Note: the PDK is modified. The flow below ran on IHP SG13G2 with a modified .lib file, in which the cells' delays, pin capacitances and power were randomly rescaled. The results are therefore not those of the original IHP SG13G2. The other PDK files (.lef, .gds, wire RC) are unchanged.

## config.mk

```make
export PLATFORM = ihp-sg13g2
export DESIGN_NAME = dmem_access_ctrl
export DESIGN_NICKNAME = d
export VERILOG_FILES = /design/src/rtl/dmem_access_ctrl.sv
export SDC_FILE = /design/constraint.sdc
export NUM_CORES = 1
export LEC_CHECK = 0
export BUFFER_PORTS_ARGS = -buffer_cell sg13g2_buf_2
export CAP_MARGIN = 20
export CELL_PAD_IN_SITES_DETAIL_PLACEMENT = 0
export CELL_PAD_IN_SITES_GLOBAL_PLACEMENT = 1
export CORE_ASPECT_RATIO = 1.4
export CORE_MARGIN = 17
export CORE_UTILIZATION = 25
export CTS_BUF_LIST = sg13g2_buf_8
export DETAILED_ROUTE_END_ITERATION = 8
export HOLD_SLACK_MARGIN = 0.08
export LIB_FILES = /design/modified/sg13g2_stdcell_typ_1p20V_25C.lib
export PLACE_DENSITY = 0.72
export SYNTH_ARGS = -nofsm -noshare
export SYNTH_HDL_FRONTEND = slang
export SYNTH_SLANG_ARGS = --single-unit
export TNS_END_PERCENT = 30
```

## constraint.sdc

```tcl
create_clock -name clock -period 2.1 [get_ports clock]
set_clock_uncertainty 0.05 [all_clocks]
set_input_delay 0.315 -clock clock [delete_from_list [all_inputs] [get_ports clock]]
set_output_delay 0.315 -clock clock [all_outputs]
set_load 0.02 [all_outputs]
```

## src/rtl/dmem_access_ctrl.sv

```systemverilog
// dmem_access_ctrl: MEM-stage data memory sequencer with a pipeline/loader
// round-robin arbiter. Loader port enabled by DMEM_ACCESS_CTRL_LOADER_EN.
module dmem_access_ctrl #(
  parameter int ADDR_W  = 32,
  parameter int DATA_W  = 32,
  parameter int LATENCY = 2
) (
  input  logic              clock,
  input  logic              reset,
  input  logic              pipe_memread,
  input  logic              pipe_memwrite,
  input  logic [ADDR_W-1:0] pipe_addr,
  input  logic [DATA_W-1:0] pipe_wdata,
  output logic              pipe_stall,
  output logic              pipe_done,
  output logic [DATA_W-1:0] pipe_rdata,
  input  logic              ld_req,
  input  logic              ld_we,
  input  logic [ADDR_W-1:0] ld_addr,
  input  logic [DATA_W-1:0] ld_wdata,
  output logic              ld_gnt,
  output logic              ld_done,
  output logic [DATA_W-1:0] ld_rdata,
  output logic              mem_read,
  output logic              mem_write,
  output logic [ADDR_W-1:0] mem_address,
  output logic [DATA_W-1:0] mem_write_data,
  input  logic [DATA_W-1:0] mem_result
);

  typedef enum logic [1:0] {
    IDLE,
    BUSY,
    RESP
  } state_e;

  state_e            state_q, state_d;
  logic [3:0]        cnt_q, cnt_d;
  logic              last_q, last_d;
  logic              own_q, own_d;
  logic              rd_q, rd_d;
  logic              wr_q, wr_d;
  logic [ADDR_W-1:0] addr_q, addr_d;
  logic [DATA_W-1:0] wdata_q, wdata_d;
  logic [DATA_W-1:0] prdata_q, prdata_d;
  logic [DATA_W-1:0] lrdata_q, lrdata_d;

  logic pipe_req;
  logic ld_req_w;
  logic ld_win;
  logic pipe_win;

  assign pipe_req = pipe_memread | pipe_memwrite;

`ifdef DMEM_ACCESS_CTRL_LOADER_EN
  assign ld_req_w = ld_req;
`else
  assign ld_req_w = 1'b0;
`endif

  // last_q=1 means the loader was served last, so the pipeline wins a tie
  assign ld_win   = ld_req_w & (~pipe_req | ~last_q);
  assign pipe_win = pipe_req & ~ld_win;

  // Next-state: grant/latch in IDLE, count down in BUSY, one RESP cycle
  always_comb begin
    state_d  = state_q;
    cnt_d    = cnt_q;
    last_d   = last_q;
    own_d    = own_q;
    rd_d     = rd_q;
    wr_d     = wr_q;
    addr_d   = addr_q;
    wdata_d  = wdata_q;
    prdata_d = prdata_q;
    lrdata_d = lrdata_q;
    unique case (state_q)
      IDLE: begin
        if (pipe_win | ld_win) begin
          own_d   = ld_win;
          last_d  = ld_win;
          cnt_d   = 4'(LATENCY - 1);
          state_d = BUSY;
          if (ld_win) begin
            wr_d    = ld_we;
            rd_d    = ~ld_we;
            addr_d  = ld_addr;
            wdata_d = ld_wdata;
          end else begin
            wr_d    = pipe_memwrite;
            rd_d    = ~pipe_memwrite;
            addr_d  = pipe_addr;
            wdata_d = pipe_wdata;
          end
        end
      end
      BUSY: begin
        if (cnt_q == 4'd0) begin
          if (rd_q) begin
            if (own_q) lrdata_d = mem_result;
            else       prdata_d = mem_result;
          end
          rd_d    = 1'b0;
          wr_d    = 1'b0;
          addr_d  = '0;
          wdata_d = '0;
          state_d = RESP;
        end else begin
          cnt_d = cnt_q - 4'd1;
        end
      end
      RESP: state_d = IDLE;
      default: state_d = IDLE;
    endcase
  end

  // State and datapath registers; reset abandons any in-flight access
  always_ff @(posedge clock or posedge reset) begin
    if (reset) begin
      state_q  <= IDLE;
      cnt_q    <= 4'd0;
      last_q   <= 1'b1;
      own_q    <= 1'b0;
      rd_q     <= 1'b0;
      wr_q     <= 1'b0;
      addr_q   <= '0;
      wdata_q  <= '0;
      prdata_q <= '0;
      lrdata_q <= '0;
    end else begin
      state_q  <= state_d;
      cnt_q    <= cnt_d;
      last_q   <= last_d;
      own_q    <= own_d;
      rd_q     <= rd_d;
      wr_q     <= wr_d;
      addr_q   <= addr_d;
      wdata_q  <= wdata_d;
      prdata_q <= prdata_d;
      lrdata_q <= lrdata_d;
    end
  end

  assign mem_read       = rd_q;
  assign mem_write      = wr_q;
  assign mem_address    = addr_q;
  assign mem_write_data = wdata_q;

  assign pipe_done  = (state_q == RESP) & ~own_q;
  assign ld_done    = (state_q == RESP) & own_q;
  assign ld_gnt     = (state_q == IDLE) & ld_win;
  assign pipe_stall = pipe_req & ~pipe_done;
  assign pipe_rdata = prdata_q;
  assign ld_rdata   = lrdata_q;

endmodule
```

## ihp-sg13g2_excerpts/config.mk

```make
# Excerpt of ihp-sg13g2/config.mk
# The design's config.mk overrides what is set with ?=.
export DONT_USE_CELLS += \
sg13g2_lgcp_1 \
sg13g2_sighold \
sg13g2_slgcp_1 \
sg13g2_dfrbp_2
export CORE_MARGIN ?= 17.5
export PLACE_DENSITY ?= 0.65
export MIN_ROUTING_LAYER    ?= Metal2
export MAX_ROUTING_LAYER    ?= Metal5
```

## ihp-sg13g2_excerpts/tech.lef

```lef
# Excerpt of ihp-sg13g2/lef/sg13g2_tech.lef
LAYER Metal1
  TYPE ROUTING ;
  DIRECTION HORIZONTAL ;
  PITCH 0.42 ;
  WIDTH 0.16 ;
END Metal1
LAYER Metal2
  TYPE ROUTING ;
  DIRECTION VERTICAL ;
  PITCH 0.48 ;
  WIDTH 0.20 ;
END Metal2
LAYER Metal3
  TYPE ROUTING ;
  DIRECTION HORIZONTAL ;
  PITCH 0.42 ;
  WIDTH 0.20 ;
END Metal3
LAYER Metal4
  TYPE ROUTING ;
  DIRECTION VERTICAL ;
  PITCH 0.48 ;
  WIDTH 0.20 ;
END Metal4
LAYER Metal5
  TYPE ROUTING ;
  DIRECTION HORIZONTAL ;
  PITCH 0.42 ;
  WIDTH 0.20 ;
END Metal5
# Excerpt of ihp-sg13g2/lef/sg13g2_stdcell.lef
SITE CoreSite
  CLASS CORE ;
  SIZE 0.48 BY 3.78 ;
END CoreSite
```

## ihp-sg13g2_excerpts/setRC.tcl

```tcl
# Excerpt of ihp-sg13g2/setRC.tcl
# kohm/um and pF/um, for estimates until the routed wires are extracted.
set_layer_rc -layer Metal2 -resistance 2.53519E-03 -capacitance 1.69121E-04
set_layer_rc -layer Metal3 -resistance 1.54329E-03 -capacitance 1.82832E-04
set_layer_rc -layer Metal4 -resistance 6.31424E-04 -capacitance 1.66454E-04
set_layer_rc -layer Metal5 -resistance 6.84051E-04 -capacitance 8.57431E-05
set_wire_rc -signal -resistance 2.07259E-03 -capacitance 1.73072E-04
set_wire_rc -clock -resistance 2.48603E-03 -capacitance 1.44812E-04
```

## ihp-sg13g2_excerpts/modified/cells.lib

```liberty
/* Modified .lib (not the original IHP SG13G2 values) */
/* An excerpt, not the whole library; the values are the modified ones that the flow read. It holds,
   for a selection of cell families, the type with the most instances after synthesis (run 1). Some
   cells of the worst setup path after synthesis (run 1) are included. Some of that path's arcs have
   their delay table, with only the index points near the path's slews and loads. The other tables
   are samples, cut to their first index points. Other cells, attributes and tables are omitted. */
/* /design/modified/sg13g2_stdcell_typ_1p20V_25C.lib (modified) */
library (sg13g2_stdcell_typ_1p20V_25C) {
  delay_model : table_lookup;
  capacitive_load_unit (1,pf);
  leakage_power_unit : "1pW";
  time_unit : "1ns";
  voltage_unit : "1V";
  input_threshold_pct_fall : 50;
  input_threshold_pct_rise : 50;
  nom_voltage : 1.2;
  output_threshold_pct_fall : 50;
  output_threshold_pct_rise : 50;
  slew_lower_threshold_pct_fall : 20;
  slew_lower_threshold_pct_rise : 20;
  slew_upper_threshold_pct_fall : 80;
  slew_upper_threshold_pct_rise : 80;
  power_lut_template (POWER_7x7ds1) {
    variable_1 : input_transition_time;
    variable_2 : total_output_net_capacitance;
  }
  lu_table_template (TIMING_DELAY_7x7ds1) {
    variable_1 : input_net_transition;
    variable_2 : total_output_net_capacitance;
  }
  power_lut_template (passive_POWER_7x1ds1) {
    variable_1 : input_transition_time;
  }
  cell (sg13g2_a21oi_1) {
    area : 9.072;
    cell_leakage_power : 82.4234;
    pin (Y) {
      direction : "output";
      function : "!((A1*A2)+B1)";
      timing () {
        related_pin : "A1";
        timing_sense : negative_unate;
        timing_type : combinational;
        cell_rise (TIMING_DELAY_7x7ds1) {
          index_1 ("0.0186, 0.0966");
          index_2 ("0.001, 0.0234, 0.039");
          values ( \
            "0.03659, 0.139388, 0.209614", \
            "0.0566653, 0.164706, 0.235263" \
          );
        }
      }
    }
    pin (A1) {
      direction : "input";
      capacitance : 0.00241114;
      rise_capacitance : 0.00238874;
      fall_capacitance : 0.00243354;
    }
    pin (A2) {
      direction : "input";
      capacitance : 0.00243959;
      rise_capacitance : 0.00247666;
      fall_capacitance : 0.00240253;
    }
    pin (B1) {
      direction : "input";
      capacitance : 0.00230263;
      rise_capacitance : 0.00235904;
      fall_capacitance : 0.00224623;
    }
  }
  cell (sg13g2_and2_1) {
    area : 9.072;
    cell_leakage_power : 105.96;
    pin (X) {
      direction : "output";
      function : "(A*B)";
      timing () {
        related_pin : "A";
        timing_sense : positive_unate;
        timing_type : combinational;
        cell_rise (TIMING_DELAY_7x7ds1) {
          index_1 ("0.0186, 0.0966");
          index_2 ("0.001, 0.0234");
          values ( \
            "0.0556899, 0.113469", \
            "0.0827292, 0.141326" \
          );
        }
      }
    }
    pin (A) {
      direction : "input";
      capacitance : 0.00223745;
      rise_capacitance : 0.00223905;
      fall_capacitance : 0.00223585;
    }
    pin (B) {
      direction : "input";
      capacitance : 0.00223179;
      rise_capacitance : 0.00227876;
      fall_capacitance : 0.00218481;
    }
  }
  cell (sg13g2_buf_1) {
    area : 7.2576;
    cell_leakage_power : 123.555;
    pin (X) {
      direction : "output";
      function : "A";
      timing () {
        related_pin : "A";
        timing_sense : positive_unate;
        timing_type : combinational;
        cell_fall (TIMING_DELAY_7x7ds1) {
          index_1 ("0.0186, 0.0966");
          index_2 ("0.001, 0.0234, 0.039");
          values ( \
            "0.0289841, 0.0593401, 0.0785257", \
            "0.0470147, 0.0781748, 0.0973968" \
          );
        }
      }
    }
    pin (A) {
      direction : "input";
      capacitance : 0.00205968;
      rise_capacitance : 0.00208638;
      fall_capacitance : 0.00203299;
    }
  }
  cell (sg13g2_dfrbpq_1) {
    area : 48.9888;
    cell_leakage_power : 576.883;
    pin (Q) {
      direction : "output";
      function : "IQ";
      timing () {
        related_pin : "CLK";
        timing_sense : non_unate;
        timing_type : rising_edge;
        cell_rise (TIMING_DELAY_7x7ds1) {
          index_1 ("0.0186, 0.0966, 0.174");
          index_2 ("0.001, 0.0234");
          values ( \
            "0.123486, 0.175029", \
            "0.153168, 0.205165", \
            "0.173446, 0.225348" \
          );
        }
      }
    }
    pin (CLK) {
      direction : "input";
      capacitance : 0.00315744;
      rise_capacitance : 0.00338506;
      fall_capacitance : 0.00289187;
      internal_power () {
        rise_power (passive_POWER_7x1ds1) {
          index_1 ("0.0186, 0.0966");
          values ( \
            "0.0156865, 0.0151379" \
          );
        }
      }
    }
    pin (D) {
      direction : "input";
      capacitance : 0.00161837;
      rise_capacitance : 0.00160686;
      fall_capacitance : 0.00162988;
    }
    pin (RESET_B) {
      direction : "input";
      capacitance : 0.00579879;
      rise_capacitance : 0.00581011;
      fall_capacitance : 0.00578935;
    }
    ff (IQ,IQN) {
      clear : "RESET_B'";
      clocked_on : "CLK";
      next_state : "D";
    }
  }
  cell (sg13g2_inv_1) {
    area : 5.4432;
    cell_leakage_power : 61.1131;
    pin (Y) {
      direction : "output";
      function : "!(A)";
      timing () {
        related_pin : "A";
        timing_sense : negative_unate;
        timing_type : combinational;
        cell_rise (TIMING_DELAY_7x7ds1) {
          index_1 ("0.0186, 0.0966, 0.174");
          index_2 ("0.001, 0.0234, 0.039");
          values ( \
            "0.0152179, 0.0628237, 0.0948214", \
            "0.0294767, 0.0942605, 0.127533", \
            "0.0365999, 0.119162, 0.156315" \
          );
        }
      }
    }
    pin (A) {
      direction : "input";
      capacitance : 0.00215059;
      rise_capacitance : 0.0021894;
      fall_capacitance : 0.00211178;
    }
  }
  cell (sg13g2_mux2_1) {
    area : 18.144;
    cell_leakage_power : 172.437;
    pin (X) {
      direction : "output";
      function : "(!S*A0)+(S*A1)";
      timing () {
        related_pin : "A0";
        timing_sense : positive_unate;
        timing_type : combinational;
        cell_rise (TIMING_DELAY_7x7ds1) {
          index_1 ("0.0186, 0.0966");
          index_2 ("0.001, 0.0234");
          values ( \
            "0.068431, 0.1296", \
            "0.0991918, 0.160649" \
          );
        }
      }
    }
    pin (A0) {
      direction : "input";
      capacitance : 0.00280836;
      rise_capacitance : 0.00285124;
      fall_capacitance : 0.00276546;
    }
    pin (A1) {
      direction : "input";
      capacitance : 0.00291346;
      rise_capacitance : 0.00295617;
      fall_capacitance : 0.00287074;
    }
    pin (S) {
      direction : "input";
      capacitance : 0.00510081;
      rise_capacitance : 0.00514756;
      fall_capacitance : 0.00505407;
    }
  }
  cell (sg13g2_nand3_1) {
    area : 9.072;
    cell_leakage_power : 119.443;
    pin (Y) {
      direction : "output";
      function : "!(A*B*C)";
      timing () {
        related_pin : "A";
        timing_sense : negative_unate;
        timing_type : combinational;
        cell_rise (TIMING_DELAY_7x7ds1) {
          index_1 ("0.0186, 0.0966");
          index_2 ("0.001, 0.0234");
          values ( \
            "0.0156273, 0.0545262", \
            "0.0300695, 0.0807445" \
          );
        }
      }
      internal_power () {
        related_pin : "C";
        rise_power (POWER_7x7ds1) {
          index_1 ("0.0186, 0.0966");
          index_2 ("0.001, 0.0234, 0.039");
          values ( \
            "0.00351584, 0.00353366, 0.00347443", \
            "0.00319845, 0.00337416, 0.00336549" \
          );
        }
      }
    }
    pin (A) {
      direction : "input";
      capacitance : 0.00293737;
      rise_capacitance : 0.00297405;
      fall_capacitance : 0.00290068;
    }
    pin (B) {
      direction : "input";
      capacitance : 0.00306968;
      rise_capacitance : 0.00317721;
      fall_capacitance : 0.00296215;
    }
    pin (C) {
      direction : "input";
      capacitance : 0.00303875;
      rise_capacitance : 0.00316226;
      fall_capacitance : 0.00291525;
    }
  }
  cell (sg13g2_nor2_1) {
    area : 7.2576;
    cell_leakage_power : 60.5342;
    pin (Y) {
      direction : "output";
      function : "!(A+B)";
      timing () {
        related_pin : "A";
        timing_sense : negative_unate;
        timing_type : combinational;
        cell_rise (TIMING_DELAY_7x7ds1) {
          index_1 ("0.0186, 0.0966, 0.174");
          index_2 ("0.001, 0.0234");
          values ( \
            "0.029783, 0.122771", \
            "0.0465835, 0.144868", \
            "0.0557123, 0.164149" \
          );
        }
        cell_fall (TIMING_DELAY_7x7ds1) {
          index_1 ("0.0186, 0.0966, 0.174");
          index_2 ("0.001, 0.0234");
          values ( \
            "0.0178544, 0.0544282", \
            "0.0365201, 0.0875054", \
            "0.0472242, 0.112638" \
          );
        }
      }
    }
    pin (A) {
      direction : "input";
      capacitance : 0.00285824;
      rise_capacitance : 0.00283145;
      fall_capacitance : 0.00288503;
    }
    pin (B) {
      direction : "input";
      capacitance : 0.00274392;
      rise_capacitance : 0.0028132;
      fall_capacitance : 0.00267462;
    }
  }
  cell (sg13g2_o21ai_1) {
    area : 9.072;
    cell_leakage_power : 100.046;
    pin (Y) {
      direction : "output";
      function : "!((A1+A2)*B1)";
      timing () {
        related_pin : "A1";
        timing_sense : negative_unate;
        timing_type : combinational;
        cell_rise (TIMING_DELAY_7x7ds1) {
          index_1 ("0.0186, 0.0966");
          index_2 ("0.001, 0.0234");
          values ( \
            "0.0601573, 0.201264", \
            "0.0858135, 0.230429" \
          );
        }
      }
      internal_power () {
        related_pin : "B1";
        rise_power (POWER_7x7ds1) {
          index_1 ("0.0186, 0.0966");
          index_2 ("0.001, 0.0234, 0.039");
          values ( \
            "0.00188149, 0.00245205, 0.00244358", \
            "0.0017111, 0.00218983, 0.00223313" \
          );
        }
      }
    }
    pin (A1) {
      direction : "input";
      capacitance : 0.00249495;
      rise_capacitance : 0.00256349;
      fall_capacitance : 0.0024264;
    }
    pin (A2) {
      direction : "input";
      capacitance : 0.00247204;
      rise_capacitance : 0.00261038;
      fall_capacitance : 0.00233371;
    }
    pin (B1) {
      direction : "input";
      capacitance : 0.00237513;
      rise_capacitance : 0.00244172;
      fall_capacitance : 0.00230853;
    }
  }
  cell (sg13g2_or2_1) {
    area : 9.072;
    cell_leakage_power : 151.661;
    pin (X) {
      direction : "output";
      function : "(A+B)";
      timing () {
        related_pin : "A";
        timing_sense : positive_unate;
        timing_type : combinational;
        cell_rise (TIMING_DELAY_7x7ds1) {
          index_1 ("0.0186, 0.0966, 0.174");
          index_2 ("0.001, 0.0234, 0.039");
          values ( \
            "0.0310017, 0.0672876, 0.0911757", \
            "0.0514417, 0.0880154, 0.111933", \
            "0.0646234, 0.101675, 0.12557" \
          );
        }
      }
    }
    pin (A) {
      direction : "input";
      capacitance : 0.00224656;
      rise_capacitance : 0.00223796;
      fall_capacitance : 0.00225515;
    }
    pin (B) {
      direction : "input";
      capacitance : 0.00209038;
      rise_capacitance : 0.00213755;
      fall_capacitance : 0.0020432;
    }
  }
  cell (sg13g2_tielo) {
    area : 7.2576;
    cell_leakage_power : 43.386;
    pin (L_LO) {
      direction : "output";
      function : "0";
    }
  }
}
```

The following results are with the modified .lib, not the original.
* The excerpt's cells in the synthesized netlist (run 1)
** Cells by type
- o21ai_1 :: number 138, total area 1251.9 um^2
- dfrbpq_1 :: number 104, total area 5094.8 um^2
- buf_1 :: number 69, total area 500.8 um^2
- nand3_1 :: number 65, total area 589.7 um^2
- mux2_1 :: number 32, total area 580.6 um^2
- nor2_1 :: number 6, total area 43.5 um^2
- or2_1 :: number 4, total area 36.3 um^2
- a21oi_1 :: number 3, total area 27.2 um^2
- inv_1 :: number 2, total area 10.9 um^2
- and2_1 :: number 1, total area 9.1 um^2
- tielo :: number 1, total area 7.3 um^2
- types not in the excerpt (10) :: number 15, total area 176.0 um^2
- all cells :: number 440, total area 8328.1 um^2

* Cell delays on the worst setup path before layout (run 1)
No wires, ideal clock.
** Start of the path
- Kind :: input to output
- Input arrival :: 0.3150 ns
** Arcs
- nor2_1 :: pins A -> Y, edge in and out rise -> fall, input slew 0.0000 ns, fanout 1, load capacitance 0.0020 pF, cell delay 0.0149 ns
- buf_1 :: pins A -> X, edge in and out fall -> fall, input slew 0.0099 ns, fanout 7, load capacitance 0.0142 pF, cell delay 0.0448 ns
- buf_1 :: pins A -> X, edge in and out fall -> fall, input slew 0.0291 ns, fanout 10, load capacitance 0.0252 pF, cell delay 0.0641 ns
- nor2_1 :: pins A -> Y, edge in and out fall -> rise, input slew 0.0469 ns, fanout 1, load capacitance 0.0200 pF, cell delay 0.1164 ns
** End of the path
- Arrival :: 0.5552 ns
- Data required time :: 1.7350 ns
- Path slack :: 1.1798 ns

The following results are with the modified .lib, not the original.
==> impl_metrics.yaml, run 1 <==
setup_path:
  critPathKind: "reg -> reg"
  cp_num_buf_inv: 2
  cp_cell_sequence: "nor2_1 > nand4_1 > buf_1 > buf_1 > mux2_1"
  crit_required_ns: 2.07
  crit_top_cell: "buf_1"
  crit_fanout: 8
  crit_family: "simple AND/OR/NAND/NOR gates"
  critPathLaunchType: "flop"
  critPathCaptureType: "flop"
  worst_ep_arrival_time_ns: 1.04
  cpPeakStageDelay_ns: 0.28
  slowest_stage: "nand4_1"
timing:
  final.setup.tns_ns: 0
  setup_slack_ns: 1.028
  period_share: 0.5107
  whs_ns: 0.1844
  worst_pin_slew_ns: 0.3023
  fin_crit_ns: 1.072
  finalSetupViolations: 0
  relSlewSlack: 0.8795
  drv_fanout: 1
  drv_slew: 0
  hold_violations: 0
  max_freq_mhz: 932.5
  rsz0062_at_grt: "false"
clock_network:
  clockBufferDepth: 2
  cts_tree: "done"
  cts_htree_levels: 4
  insertion_delay_ns: 0.11
  root_buffer: "buf_8"
  postCtsSetupBuffers: 0
  clkTransAtPathRegs_ns: 0.02
  clock-sinks: 104
  cts_buffers: 17
  ctsResizeCount: 0
  hold_buffers: 0
floorplan:
  die_h_um: 250.0
  row_count: 56
  fp.dieW_um: 188.3
  die_area_mm2: 0.04706
  ios: 300
  core_mm2: 0.03251
  start_util: 0.2561
  nWellTaps: 0
routing:
  vias: 3874
  postRouteAntennaNets: 0
  drc: 0
  dr.pass1.iters: 4
  via_per_inst: 5.598
  wl_mm: 21.03
  drt-initial-drc-count: 127
  wl_per_cell_um: 30.38
grt:
  grt_max_degree: 17
  grtUsageTotal: 0.05935
  antenna_found_initial: 0
  grt_pass1_wl_mm: 31.18
  overflow: 0
  grt_pass1_vias: 4285
power_and_ir_drop:
  power.density_mw_per_mm2: 954.5
  power_mw: 10.28
  p_leak_nw: 1107
  ir_worst_vdd_mv: 3.928
place:
  place_ws_ns: 0.9939
  hpwlAfterDp_mm: 17.29
  io_buffers: 199
  dp.cells: 667
  gp_congestion: 0.5914
finish:
  nNetsFinal: 852
  syn_to_final_growth_pct: 29.30
  layout_common_cells: "buf_2 (199), o21ai_1 (138), dfrbpq_1 (104)"
  layout_commonest_cell: "buf_2"
  drive_above_1_share: 0.3266
  fin_cells: 692
  n_antenna_cell: 0
logic_synthesis:
  synth.top_cell.area_share: 0.6118
  synth_cells: 440
  synth.area.top_cells: "dfrbpq_1 (61%), o21ai_1 (15%), nand3_1 (7.1%), mux2_1 (7.0%), buf_1 (6.0%)"
  ys_seq_elements: 104
  avgSynthCellArea_um2: 18.93
  ys_seq_area_frac: 0.6118
  synth_cell_types: 21
  synth_top_area_cell: "dfrbpq_1"
  ys_warn_count: 1
  yosys_most_used_dff: "dfrbpq_1"
  synth_area_mm2: 0.008328
flow_run:
  maxCapViolations: 0
min_path:
  hold_class: "reg -> reg"
outcome:
  violations: "max-fanout violations"
  outcome: "finished, violations left"
[registers in the layout, summed over array words and instances (netlist names)]
signal / flops
pipe_rdata: 32
mem_write_data: 32
state_q: 2
mem_write: 1
mem_address: 32
cnt_q: 4
mem_read: 1
[layout make-up]
type	instances	area (µm²)
Sequential cell	104	5095
Timing Repair Buffer	269	2313
Inverter	2	10.89
Tie cell	34	246.8
Multi-Input combinational cell	258	2644
Fill cell	2145	21750
Clock inverter	8	58.06
Clock buffer	17	401.0
[cells by family (layout without fill, tap and decap cells)]
kind of cell	after synthesis	after routing	synth area share
compound gates	142	142	0.1549
flops	104	104	0.6118
simple gates	84	84	0.09281
buf+inv	77	296	0.06993
mux	32	32	0.06972
other cells	1	34	0.0008715
[synth_stat cells, types with 2 or more instances]
cell / count
a21oi_1: 3
buf_1: 69
buf_2: 3
buf_4: 3
dfrbpq_1: 104
inv_1: 2
mux2_1: 32
nand3_1: 65
nand4_1: 2
nor2_1: 6
o21ai_1: 138
or2_1: 4
[worst register-to-register path, stage by stage (launching register included)]
cell	delay, ns
dfrbpq_1	0.16
nor2_1	0.12
nand4_1	0.28
buf_1	0.13
buf_1	0.11
mux2_1	0.14
[per-layer routing]
metal | routed length (µm) | part of all wire | vias up | track usage
Metal4 | 152 | 0.0072 | 0 | 0
Metal5 | 0 | 0 | - | 0
Metal2 | 10320 | 0.49 | 1766 | 0.1373
Metal3 | 10550 | 0.50 | 34 | 0.1038
Metal1 | - | - | 2074 | -
[through the flow]
| step | utilization | cell area [µm²] |
|---|---|---|
| 2_1_floorplan | - | 8568 |
| 3_3_place_gp | 0.3171 | 10310 |
| 3_5_place_dp | 0.3171 | 10310 |
| 4_1_cts | 0.3312 | 10770 |
| 5_1_grt | 0.3312 | 10770 |
| 6_report | 0.3312 | 10770 |
[final timing paths]
path	startpoint	endpoint	slack, ns	cells after the start
setup / recovery	cnt_q[0]$_DFFE_PP0P_	pipe_rdata[16]$_DFFE_PP0P_	1.03	5
hold / removal	mem_write_data[1]$_DFFE_PP0P_	mem_write_data[1]$_DFFE_PP0P_	0.18	2
setup reg to reg	cnt_q[0]$_DFFE_PP0P_	pipe_rdata[16]$_DFFE_PP0P_	1.03	5
hold reg to reg	mem_write_data[1]$_DFFE_PP0P_	mem_write_data[1]$_DFFE_PP0P_	0.18	2
max in group asynchronous	reset	mem_write_data[4]$_DFFE_PP0P_	1.16	5
min in group asynchronous	reset	mem_write_data[29]$_DFFE_PP0P_	0.43	2
[power by group]
group | switching (mW) | internal (mW) | total (mW)
clock | 0.523 | 0.814 | 1.34
sequential | 0.263 | 5.59 | 5.86
combinational | 1.62 | 1.46 | 3.08
Note: power is estimated with default switching activity, not from simulation.
==> inputs of run 2 (changes only) <==
--- a/config.mk
+++ b/config.mk
@@ -5,6 +5,7 @@
 export SDC_FILE = /design/constraint.sdc
 export NUM_CORES = 1
 export LEC_CHECK = 0
+export ABC_AREA = 1
 export BUFFER_PORTS_ARGS = -buffer_cell sg13g2_buf_2
 export CAP_MARGIN = 20
 export CELL_PAD_IN_SITES_DETAIL_PLACEMENT = 0
@@ -16,7 +17,7 @@
 export DETAILED_ROUTE_END_ITERATION = 8
 export HOLD_SLACK_MARGIN = 0.08
 export LIB_FILES = /design/modified/sg13g2_stdcell_typ_1p20V_25C.lib
-export PLACE_DENSITY = 0.72
+export PLACE_DENSITY = 0.73
 export SYNTH_ARGS = -nofsm -noshare
 export SYNTH_HDL_FRONTEND = slang
 export SYNTH_SLANG_ARGS = --single-unit
==> constraint.sdc (replaced) <==
create_clock -name clock -period 0.9 [get_ports clock]
set_clock_uncertainty 0.05 [all_clocks]
set_input_delay 0.135 -clock clock [delete_from_list [all_inputs] [get_ports clock]]
set_output_delay 0.135 -clock clock [all_outputs]
set_load 0.02 [all_outputs]
The following results are with the modified .lib, not the original.
==> run 2 against run 1 <==
Net effect: cell area is 15% higher; combinational power grew to 2.6 times the previous value; critical endpoint is now cnt_q[1]$_DFFE_PP0P_; area after synthesis is 0.50% higher; the run still ends with max-fanout violations unresolved.
==> impl_metrics.yaml, run 2 <==
setup_path:
  crit_family: "buffers and inverters"
  cpPeakStageDelay_ns: 0.20
  cp_num_buf_inv: 5
  worst_ep_arrival_time_ns: 0.79
  crit_fanout: 7
  crit_top_cell: "nand2_1"
  cp_cell_sequence: "dlygate4sd3_1 > buf_2 > inv_1 > nand2_1 > nand2_1 > buf_1 > buf_1 > nand2_1 > nand2_1 > nand2_1"
  critPathLaunchType: "primary input"
  critPathCaptureType: "flop"
  slowest_stage: "dlygate4sd3_1"
  critPathKind: "in -> reg"
  crit_required_ns: 0.87
place:
  dp.cells: 750
  hpwlAfterDp_mm: 17.40
  postPlaceCellArea_mm2: 0.01040
  place_ws_ns: 0.07554
  gp_congestion: 0.5516
  io_buffers: 199
routing:
  drt-initial-drc-count: 156
  postRouteAntennaNets: 0
  dr.pass1.iters: 4
  wl_metal4_um: 178
  wl_mm: 22.24
  route.metal3.wl_mm: 9.475
  wl_metal2_mm: 12.59
  via_per_inst: 4.922
  vias: 4287
  wl_per_cell_um: 25.54
  drc: 0
power_and_ir_drop:
  power.density_mw_per_mm2: 2005
  ir_worst_vdd_mv: 24.73
  p_leak_nw: 1087
min_path:
  hold_class: "in -> reg"
floorplan:
  nWellTaps: 0
  ios: 300
  die_area_mm2: 0.04725
  core_mm2: 0.03262
  start_util: 0.2566
  fp.dieW_um: 188.6
  die_h_um: 250.5
  row_count: 56
timing:
  drv_fanout: 1
  max_freq_mhz: 1216
  drv_slew: 0
  final.setup.tns_ns: 0
  rsz0062_at_grt: "false"
  period_share: 0.9135
  setup_slack_ns: 0.07788
  fin_crit_ns: 0.8221
  relSlewSlack: 0.9384
  finalSetupViolations: 0
  worst_pin_slew_ns: 0.1545
  hold_violations: 0
grt:
  grtUsageTotal: 0.06267
  antenna_found_initial: 0
  grt_pass1_vias: 4662
  grt_pass1_wl_mm: 33.18
  grt_max_degree: 17
  overflow: 0
logic_synthesis:
  yosys_most_used_dff: "dfrbpq_1"
  synth_cells: 509
  synth.top_cell.area_share: 0.6087
  synth_cell_types: 17
  avgSynthCellArea_um2: 16.44
  yosysMostFrequentCell: "nand2_1"
  ys_seq_elements: 104
  ys_warn_count: 1
  ys_seq_area_frac: 0.6087
  synth_commonest_cells: "nand2_1 (209), dfrbpq_1 (104), nand3_1 (103), buf_1 (49), inv_1 (10)"
  synth_top_area_cell: "dfrbpq_1"
  synth.area.top_cells: "dfrbpq_1 (61%), nand2_1 (18%), nand3_1 (11%), buf_1 (4.2%), buf_8 (1.4%)"
  synth_area_mm2: 0.008370
outcome:
  violations: "max-fanout violations"
  outcome: "finished, violations left"
clock_network:
  cts_tree: "done"
  cts_buffers: 17
  clock-sinks: 104
  insertion_delay_ns: 0.11
  cts_htree_levels: 4
  clkTransAtPathRegs_ns: 0.02
  root_buffer: "buf_8"
  clockBufferDepth: 2
finish:
  layout_common_cells: "buf_2 (211), nand2_1 (209), dfrbpq_1 (104)"
  fin_cells: 871
  drive_above_1_share: 0.2813
  layout_commonest_cell: "buf_2"
  nNetsFinal: 1031
  design_area_mm2: 0.01243
  n_antenna_cell: 0
  fillCellCount: 2066
  syn_to_final_growth_pct: 48.47
flow_run:
  maxCapViolations: 0
-- run 2: cell types whose count changed after synthesis, moves of 2 or more --
cell,previous run,this run
nand3_1,65,103
buf_8,0,5
o21ai_1,138,0
or2_1,4,0
mux2_1,32,0
nand2_1,1,209
inv_2,0,2
inv_1,2,10
buf_1,69,49
buf_2,3,8
nor2_2,0,2
a21oi_1,3,0
buf_4,3,5
-- run 2: repair_timing --
action                                  CTS  global route
hold buffers                             96             0
setup buffers                             0             0
hold endpoints to repair                 96             0
endpoints found under the setup margin    0             6
resized for setup                         0             1
-- run 2: worst paths after layout --
path,from,end,slack [ns],depth (start not counted)
worst max register to register,state_q[0]$_DFFE_PP0P_,mem_write_data[29]$_DFFE_PP0P_,0.11,7
worst max-delay path,pipe_memwrite,cnt_q[1]$_DFFE_PP0P_,0.08,10
worst min-delay path,mem_result[25],pipe_rdata[25]$_DFFE_PP0P_,0.09,3
min in group asynchronous,reset,mem_address[28]$_DFFE_PP0P_,0.13,2
max in group asynchronous,reset,mem_address[30]$_DFFE_PP0P_,0.40,4
worst min register to register,pipe_rdata[24]$_DFFE_PP0P_,pipe_rdata[24]$_DFFE_PP0P_,0.15,2
-- run 2: worst min-delay path: cells and delay by family --
| family | cells | cell delay (ns) |
|---|---|---|
| and+or+nand+nor | 2 | 0.05 |
| buffers and inverters | 1 | 0.03 |
-- run 2: logic make-up (layout without fill, tap and decap cells) --
group,after synthesis,in the layout,share of synthesized area
buf+inv,79,408,0.08216
xor+xnor,2,2,0.003468
flops,104,104,0.6087
other cells,1,34,0.0008671
simple gates,323,323,0.3048
-- run 2: power breakdown --
part | switching (mW) | total, mW | internal, mW
logic | 4.19 | 7.92 | 3.73
clock network | 1.22 | 3.12 | 1.90
registers | 0.659 | 13.9 | 13.2
total | 6.08 | 24.9 | 18.8
-- run 2: stage by stage --
stage,hold WS [ns],total power [mW],utilization
6_report,0.08591,24.91,0.3810
5_1_grt,0.08245,26.10,0.3810
4_1_cts,0.08003,25.15,0.3810
3_5_place_dp,0.1495,21.60,0.3188
3_3_place_gp,0.1474,21.51,0.3188
2_1_floorplan,0.1505,18.52,-
-- run 2: metal layers --
metal,track usage,part of all wire
Metal2,0.1650,0.57
Metal5,0,0
Metal4,0,0.0080
Metal3,0.09441,0.43
-- run 2: area by class of cell --
class | count | area (µm²) | area share
repair buffers | 371 | 3970 | 0.3195
clock inverters | 8 | 58.06 | 0.004672
tie cells | 34 | 246.8 | 0.01986
flip-flops and latches | 104 | 5095 | 0.4100
inverters | 12 | 76.20 | 0.006132
multi-input cells | 325 | 2580 | 0.2076
clock buffers | 17 | 401.0 | 0.03227
==> inputs of run 3 (changes only) <==
--- a/config.mk
+++ b/config.mk
@@ -18,6 +18,8 @@
 export HOLD_SLACK_MARGIN = 0.08
 export LIB_FILES = /design/modified/sg13g2_stdcell_typ_1p20V_25C.lib
 export PLACE_DENSITY = 0.73
+export RECOVER_POWER = 100
+export REMOVE_ABC_BUFFERS = 1
 export SYNTH_ARGS = -nofsm -noshare
 export SYNTH_HDL_FRONTEND = slang
 export SYNTH_SLANG_ARGS = --single-unit
The following results are with the modified .lib, not the original.
==> run 3 against run 2 <==
Net effect: the flow still finishes with violations (max-fanout violations); critical path depth stayed put; total power shrank 2.2%; worst setup slack improved by 0.019 ns; first-iteration DRC count is 25% lower; hold slack better by 0.065 ns; non-clock buffer count rose by 1; sequential share of layout area grew 0.53 points.
==> impl_metrics.yaml, run 3 (same netlist as run 2, synthesis figures left out) <==
outcome:
  outcome: "finished, violations left"
  violations: "max-fanout violations"
setup_path:
  crit_top_cell: "nand2_1"
  cpPeakStageDelay_ns: 0.20
  critPathCaptureType: "flop"
  critPathLaunchType: "primary input"
  slowest_stage: "dlygate4sd3_1"
  worst_ep_arrival_time_ns: 0.78
  cp_cell_sequence: "dlygate4sd3_1 > buf_1 > inv_1 > nand2_1 > nand2_1 > buf_1 > buf_1 > nand2_1 > nand2_1 > nand2_1"
  crit_fanout: 8
  crit_required_ns: 0.88
  critPathKind: "in -> reg"
timing:
  whs_ns: 0.1513
  setup_slack_ns: 0.09732
  drv_slew: 0
  max_freq_mhz: 1246
  rsz0062_at_grt: "false"
  hold_violations: 0
  relSlewSlack: 0.9245
  period_share: 0.8919
  worst_pin_slew_ns: 0.1892
  drv_fanout: 1
  fin_crit_ns: 0.8027
  finalSetupViolations: 0
floorplan:
  die_h_um: 250.5
  die_area_mm2: 0.04725
  core_mm2: 0.03262
  start_util: 0.2566
  row_count: 56
  ios: 300
  fp.dieW_um: 188.6
  nWellTaps: 0
routing:
  wl_mm: 21.66
  vias: 4382
  drt-initial-drc-count: 117
  drc: 0
  dr.pass1.iters: 4
  via_per_inst: 5.025
  wl_per_cell_um: 24.83
  postRouteAntennaNets: 0
flow_run:
  maxCapViolations: 0
finish:
  drive_above_1_share: 0.1583
  layout_common_cells: "nand2_1 (209), buf_1 (165), buf_2 (107)"
  layout_commonest_cell: "nand2_1"
  n_antenna_cell: 0
  syn_to_final_growth_pct: 46.59
  nNetsFinal: 1032
place:
  gp_congestion: 0.5696
  io_buffers: 199
  place_ws_ns: 0.1087
  hpwlAfterDp_mm: 17.24
grt:
  grt_max_degree: 17
  grtUsageTotal: 0.06166
  overflow: 0
  use_metal2: 0.1478
  grt_use_metal4: 0
  grt_pass1_wl_mm: 32.77
  grt_use_metal3: 0.1039
  antenna_found_initial: 0
  busiest_layer: "Metal2"
  grt_pass1_vias: 4771
power_and_ir_drop:
  p_leak_nw: 1087
  swShare: 0.2453
  p_seq_frac: 0.568
  ir_worst_vdd_mv: 53.36
  internal_power_mw: 18.40
  p_clk_frac: 0.127
  power.density_mw_per_mm2: 1987
  switching_power_mw: 5.978
  power_frac_comb: 0.305
clock_network:
  insertion_delay_ns: 0.12
  clock-sinks: 104
  postCtsSetupBuffers: 0
  root_buffer: "buf_8"
  cts_buffers: 17
  cts_htree_levels: 4
  cts_tree: "done"
  clkTransAtPathRegs_ns: 0.02
  clockBufferDepth: 2
min_path:
  hold_class: "reg -> reg"
-- run 3: power by group through the flow --
stage / clock network [mW] / logic, mW / registers [mW]
finish: 3.10 / 7.43 / 13.8
global route: 3.35 / 8.22 / 14.0
CTS: 3.21 / 8.14 / 13.9
detailed placement: 0 / 7.80 / 13.9
global placement: 0 / 7.77 / 13.9
floorplan: 0 / 2.95 / 15.0
-- run 3: critical path: cells and delay by family --
family                 cells  cell delay [ns]
AND/OR/NAND/NOR            5             0.22
buffers and inverters      5             0.44
-- run 3: routing by layer --
| layer | vias up | routed length, µm |
|---|---|---|
| Metal3 | 43 | 10110 |
| Metal1 | 2360 | - |
| Metal5 | - | 11 |
| Metal2 | 1973 | 11240 |
| Metal4 | 6 | 291 |
-- run 3: area by class of cell --
cell class              instances  area (µm²)
fillers                      2096       20350
inverters                      12       65.32
clock inverters                 8       58.06
repair buffers                372        3823
tie cells                      34       246.8
flip-flops and latches        104        5095
clock buffers                  17       401.0
multi-input cells             325        2580
-- run 3: final timing paths --
check	from	to	slack [ns]	cells after the start
worst min register to register	pipe_rdata[8]$_DFFE_PP0P_	pipe_rdata[8]$_DFFE_PP0P_	0.15	2
worst min-delay path	pipe_rdata[8]$_DFFE_PP0P_	pipe_rdata[8]$_DFFE_PP0P_	0.15	2
worst max register to register	state_q[0]$_DFFE_PP0P_	mem_write_data[13]$_DFFE_PP0P_	0.11	7
max in group asynchronous	reset	pipe_rdata[9]$_DFFE_PP0P_	0.30	5
worst max-delay path	pipe_memwrite	cnt_q[1]$_DFFE_PP0P_	0.1	10
min in group asynchronous	reset	mem_address[16]$_DFFE_PP0P_	0.23	3
-- run 3: through the flow --
step | setup TNS, ns | cells | total power, mW | area, µm² | util
floorplan | -155.66 | 475 | 17.94 | 7991 | -
finish | 0 | 872 | 24.38 | 12270 | 0.3762
global placement | 0 | 750 | 21.67 | 10470 | 0.3210
CTS | 0 | 872 | 25.25 | 12510 | 0.3836
detailed placement | 0 | 750 | 21.74 | 10470 | 0.3210
global route | 0 | 872 | 25.59 | 12270 | 0.3762
-- run 3: what timing repair did --
item                                    4_1_cts  5_1_grt
hold buffers                                 97        0
endpoints found under the setup margin        0        0
gates resized for setup                       0        0
endpoints found under the hold margin        97        0
